$ cat src/rtl/fpu_pkg.sv
// Shared FPU definitions: default register file geometry, canonical quiet NaN
// and the FP register data type.
package fpu_pkg;

  localparam int FLEN_DEFAULT  = 32;
  localparam int NREGS_DEFAULT = 32;

  // Kept for NaN-boxing single-precision values in a 64-bit register file.
  localparam logic [31:0] CANONICAL_QNAN = 32'h7FC00000;

  typedef logic [FLEN_DEFAULT-1:0] fp_reg_t;

endpackage

$ cat src/rtl/fp_scoreboard.sv
// Pending-write scoreboard for the FP register file: issue sets a busy bit,
// writeback clears it, with per-read-port lookups (bypass-aware under FP_RF_BYPASS_EN).
module fp_scoreboard
  import fpu_pkg::*;
#(
  parameter int NREGS = NREGS_DEFAULT,
  parameter int NRD   = 3,
  parameter int AW    = $clog2(NREGS)
) (
  input  logic              clk,
  input  logic              rst,
  input  logic              issue_valid,
  input  logic [AW-1:0]     issue_rd,
  input  logic              reg_write,
  input  logic [AW-1:0]     write_reg,
  input  logic [NRD*AW-1:0] read_reg,
  output logic [NRD-1:0]    read_busy,
  output logic [NREGS-1:0]  busy_vec
);

  logic [NREGS-1:0] busy;
  logic [NREGS-1:0] busy_next;

  // Set is applied after clear so a same-register issue supersedes the writeback.
  always_comb begin
    busy_next = busy;
    if (reg_write)
      busy_next[write_reg] = 1'b0;
    if (issue_valid)
      busy_next[issue_rd] = 1'b1;
  end

  always_ff @(posedge clk) begin
    if (rst)
      busy <= '0;
    else
      busy <= busy_next;
  end

  always_comb begin
    read_busy = '0;
    for (int i = 0; i < NRD; i++) begin
      read_busy[i] = busy[read_reg[i*AW +: AW]];
`ifdef FP_RF_BYPASS_EN
      // A register written back this cycle is only pending if re-issued this cycle.
      if (reg_write && (write_reg == read_reg[i*AW +: AW]))
        read_busy[i] = issue_valid && (issue_rd == read_reg[i*AW +: AW]);
`endif
    end
  end

  assign busy_vec = busy;

endmodule

$ cat src/rtl/fp_regfile_mp.sv
// Multi-port FP register file with pending-write scoreboard.
// Optional write-through bypass enabled by defining FP_RF_BYPASS_EN.
module fp_regfile_mp
  import fpu_pkg::*;
#(
  parameter int FLEN  = FLEN_DEFAULT,
  parameter int NREGS = NREGS_DEFAULT,
  parameter int NRD   = 3,
  parameter int AW    = $clog2(NREGS)
) (
  input  logic                clk,
  input  logic                rst,
  input  logic                reg_write,
  input  logic [AW-1:0]       write_reg,
  input  logic [FLEN-1:0]     write_data,
  input  logic [NRD*AW-1:0]   read_reg,
  output logic [NRD*FLEN-1:0] read_data,
  output logic [NRD-1:0]      read_busy,
  input  logic                issue_valid,
  input  logic [AW-1:0]       issue_rd,
  output logic [NREGS-1:0]    busy_vec
);

  logic [FLEN-1:0] regs [NREGS];

  always_ff @(posedge clk) begin
    if (rst) begin
      for (int r = 0; r < NREGS; r++)
        regs[r] <= '0;
    end else if (reg_write) begin
      regs[write_reg] <= write_data;
    end
  end

  always_comb begin
    read_data = '0;
    for (int i = 0; i < NRD; i++) begin
      read_data[i*FLEN +: FLEN] = regs[read_reg[i*AW +: AW]];
`ifdef FP_RF_BYPASS_EN
      if (reg_write && (write_reg == read_reg[i*AW +: AW]))
        read_data[i*FLEN +: FLEN] = write_data;
`endif
    end
  end

  fp_scoreboard #(
    .NREGS (NREGS),
    .NRD   (NRD),
    .AW    (AW)
  ) u_scoreboard (
    .clk         (clk),
    .rst         (rst),
    .issue_valid (issue_valid),
    .issue_rd    (issue_rd),
    .reg_write   (reg_write),
    .write_reg   (write_reg),
    .read_reg    (read_reg),
    .read_busy   (read_busy),
    .busy_vec    (busy_vec)
  );

endmodule

$ cat config.mk
export PLATFORM = asap7
export DESIGN_NAME = fp_regfile_mp
export DESIGN_NICKNAME = d
export VERILOG_FILES = /design/src/rtl/fpu_pkg.sv /design/src/rtl/fp_scoreboard.sv /design/src/rtl/fp_regfile_mp.sv
export SDC_FILE = /design/constraint.sdc
export NUM_CORES = 2
export LEC_CHECK = 0
export BUFFER_PORTS_ARGS = -buffer_cell BUFx2_ASAP7_75t_R
export CAP_MARGIN = 20
export CORE_MARGIN = 2
export CORE_UTILIZATION = 42
export CORNER = WC
export DETAILED_ROUTE_END_ITERATION = 8
export PLACE_DENSITY = 0.57
export SYNTH_ARGS = -nofsm -noshare
export SYNTH_HDL_FRONTEND = slang
export SYNTH_HIERARCHICAL = 1
export SYNTH_MINIMUM_KEEP_SIZE = 0
export SYNTH_SLANG_ARGS = --single-unit
$ cat constraint.sdc
# times in ps, capacitances in fF
create_clock -name clk -period 1590 [get_ports clk]
set_input_delay 397.5 -clock clk [delete_from_list [all_inputs] [get_ports clk]]
set_output_delay 397.5 -clock clk [all_outputs]
set_load 1 [all_outputs]
======== Word level (Yosys, flattened, before mapping) ========
Memories as Yosys holds them, arrays and structs flattened.
Index checks and enable logic that the tools add are counted.
W data, S select, Z words.
word-level totals
  RAM bits ................................ 1,024
  register bits ........................... 32
  input bits .............................. 61
  output and inout bits ................... 131
  logic and storage cells ................. 35
  memories ................................ 1
memory list
  name  depth  width  rd ports  clocked after memory_dff  write ports  line                 source
  regs  32     32     3         0                         32           fp_regfile_mp.sv:24  logic [FLEN-1:0] regs [NREGS];
operators by class
  reduce and logical (&&, ||, !) cells .... 3
  $lt $le $gt $ge ......................... 7
  muxes and demuxes ....................... 20
  bitwise operators ....................... 3
operator list
  cell                  count
  $mux W32              3
  $and A32 B32 Y32      1
  $not A32 Y32          1
  $or A32 B32 Y32       1
  $reduce_or A32 Y1     1
  $lt A5 B6 Y1 const B  5
  $bmux W1 S5           3
  $mux W1               11
  $demux W1 S5          2
  $ge A5 B1 Y1 const B  2
  $mux W5               1
  $logic_and A1 B1 Y1   2

======== Logic depth before layout (Yosys ltp) ========
  word-level depth ........................ 9
  depth in mapped cells ................... 9
  mapped depth without buffers ............ 5

======== By module ========
The synthesis kept the hierarchy.
modules (own cells, without submodules)
  module         seq. area each (um2)  cells each  area an instance (um2)  instances
  fp_regfile_mp  298.598               8,678       1,032.454               1
  fp_scoreboard  9.331                 355         37.864                  1

======== Worst setup path before layout ========
Ideal clock, no wire load.
  kind .................................... input-to-output
  from .................................... input read_reg[5]
  to ...................................... output read_data[33]
  data arrival time ....................... 717.4 ps
  data required time ...................... 1,192.5 ps
  setup slack ............................. 475.1 ps
  path buffers ............................ 3
  stages on the path ...................... 8
  cells stage by stage .................... BUFx3 INVx2 AND2x2 BUFx3 BUFx2 OA211x2 OR4x1 AO221x1
between the ends
  word-level cells in the longest chain between the ends .. 1
RTL lines
  element          line                 source
  from (decl)      fp_regfile_mp.sv:16  input logic [NRD*AW-1:0] read_reg,
  $mem_v2 Z32 W32  --
  to (decl)        fp_regfile_mp.sv:17  output logic [NRD*FLEN-1:0] read_data,
Every way passes these cells.

======== Worst setup path after layout ========
  from .................................... input read_reg[7]
  to ...................................... output read_data[60]
Same word-level chain as after synthesis.

==> metrics.txt <==
Clock transition at path regs around 21 ps; average wire per standard cell 4.34 µm; multi-input logic area ~650 µm²; YS warnings 33; critical path depth 8; M3 wire len ~18 mm; Worst path top cell family by delay buffers and inverters; Fill cells about 13000; Die X 54.5 µm; CP max-delay cell OA211x2; clock tree sinks 1056; max-slew violation count 55; leak pwr 15500 nW; Flop pwr share 41.5%; crit path launch type primary input; part of the Yosys area used for sequential elements between 20% and 30%; H-Tree Depth 3; RSZ-0062 raised after global routing false; CTS buffer count 66; Crit. Startpoint read_reg[7]; pin count of the biggest net entering global routing 82; status finished with violations; Synth area leader DFFHQNx1; Setup TNS 0 ps; peak ir drop on the vdd network 0.929 mV; Die Area 2970 µm²; Core ar. between 2000 and 3000 µm²; worst-margin pin slew 367 ps; post-synthesis cell type count 27; cells along the critical path BUFx4 > INVx4 > AND2x2 > BUFx6f > OA211x2 > OR4x1 > AO221x1 > BUFx2; Fmax achieved 0.689 GHz; via count 93200; DRC Markers 0; commonest non-fill, non-tap cell in the layout NAND2x1; Worst setup EP type output pin; first-pass GRT wire length 53.3 mm; Die H 54.5 µm; clock power share 40.1%; CTS Hold Bufs 0; dominant cells by area after synthesis DFFHQNx1, OA211x2, NAND2x1, OAI21x1, OA21x2; Overflow after GRT 0; CTS max path bufs 3; IO buf count 191; fin crit period about 1500 ps; CP Data Arrival Time 1054 ps; hold-critical path depth 2; GRT Overall Usage 15.2%; # rows 186; Comb pwr share around 18%; Initial Util 42.3%; Crit path largest cell delay 107 ps; share of layout cells above drive strength 1 37.7%; io pins around 190; ant diodes 0; flop and latch count out of synthesis 1056; M4 routed wirelength slightly above 6 mm; clock latency on the worst-skew pair 134 ps; Worst EP required between 1000 and 1500 ps; Power Density 1440 nW/µm²; failing checks max-slew violations; clock skew 0 ps; Setup Viol. Count Final 0; DP HPWL 24.2 mm; layout net count 8591; Sw Share 26.4%; largest fanout on the critical path 40; 1st-iter DRT viols 3192; first-pass detailed-route iteration total 4; worst reg2reg path depth 3; Min Hold Slack 99.5 ps; R2R Path Start u_scoreboard/busy_vec[30]; Sw Pwr 0.411 mW; Seq. cell area 308 µm²; crit path kind primary input to output pin; M2 WL 13.8 mm; part of the cycle the worst path needs between 90% and 100%; Avg Inst Size Synth 0.118 µm²; Max Cap Viol 0; buffers plus inverters on the worst setup path 4; Post-CTS Setup Inserts 0; Layout area overhead 0.963%; post-CTS resize count 0; area share of the largest cell type after synthesis 28.8%; Post-Syn Nets 9094; Hold Path Class flop to flop; Pint 1.13 mW; routed vias/inst 10.2; most frequent cells in the layout NAND2x1, OA211x2, DFFHQNx1; Rel. slew slack -14.5%; Final ANT Viol Nets 0; Hold Vio Cnt, Final 0; Routed Wire Length 39.6 mm; CTS tree done; vias in the first global route 74300; Cells after Synth 9033; RePlAce Congestion 0.611; CTS root buf BUFx16f; synthesized cell area ~1100 µm²; Hold Startpoint regs[28][14]
-- per-stage QoR --
stage,power (mW),std cells,setup WS (ps),instance area [µm²],utilization (%)
6_report,1.56,9134,139,1080,42.7
4_1_cts,1.55,9134,182,1080,42.7
3_5_place_dp,0.945,9022,182,1040,41.3
3_3_place_gp,0.944,9022,182,1040,41.3
5_1_grt,1.58,9134,135,1080,42.7
2_1_floorplan,0.887,9033,475,1070,-
-- routing by layer --
metal | track usage (%) | share of wire, % | up-vias
M7 | 0.0760 | 0.068 | -
M2 | 34.9 | 35 | 52500
M6 | 0.107 | 0.12 | 12
M1 | - | - | 31200
M5 | 2.68 | 2.8 | 36
M4 | 6.19 | 16 | 838
M3 | 30.0 | 47 | 8526
-- cell type report --
type	count	share of cell area (%)
Clock buffer	101	3.22
Clock inverter	11	0.0850
Inverter	684	2.81
Multi-Input combinational cell	6276	60.2
Sequential cell	1056	28.5
Tap cell	560	1.51
Timing Repair Buffer	446	3.67
-- cell families after synthesis --
family / Yosys count / synth area share [%]
DFF: 1056 / 28.8
buffers and inverters: 1701 / 10.4
and+or+nand+nor: 2393 / 20.0
AOI/OAI and AO/OA: 3883 / 40.8
-- final timing paths --
path	to	slack, ps
worst max register to register	u_scoreboard/busy_vec[30]	1359
worst max-delay path	read_data[60]	139
worst min register to register	regs[28][14]	100
worst min-delay path	regs[28][14]	100
-- Yosys cell counts --
cell type  count
OR2x2          8
AND2x2        61
NAND2x1     1555
BUFx12f        8
OAI21x1      928
NAND2x2       19
INVx2          3
AND4x1        31
NOR2x1        91
BUFx3        123
AND3x1        17
AO21x1       277
BUFx2        823
BUFx4f        11
OA21x2       971
AND5x2         1
OA211x2     1508
INVx1        679
AO33x2        99
OR3x1        390
AOI22x1       21
INVx3          2
AO221x1       74
DFFHQNx1    1056
OR4x1        220
BUFx6f        52
AO32x1         5
-- power by group through the flow --
| stage | Clock [mW] | Sequential, mW | Combinational [mW] |
|---|---|---|---|
| final | 0.624 | 0.645 | 0.286 |
| after global routing | 0.642 | 0.646 | 0.293 |
| after CTS | 0.623 | 0.646 | 0.280 |
| after detailed placement | 0 | 0.666 | 0.279 |
| after global placement | 0 | 0.666 | 0.278 |
| after floorplan | 0 | 0.665 | 0.222 |
-- worst min-delay path, delay by kind of cell, from the launching register on --
kind / cells / cell delay, ps
flops: 1 / 80
compound gates: 2 / 40
-- registers in the layout, indices dropped and copies added (netlist names) --
name                   cells
u_scoreboard/busy_vec     32
regs                    1024
Note: power is estimated with default switching activity, not from simulation.
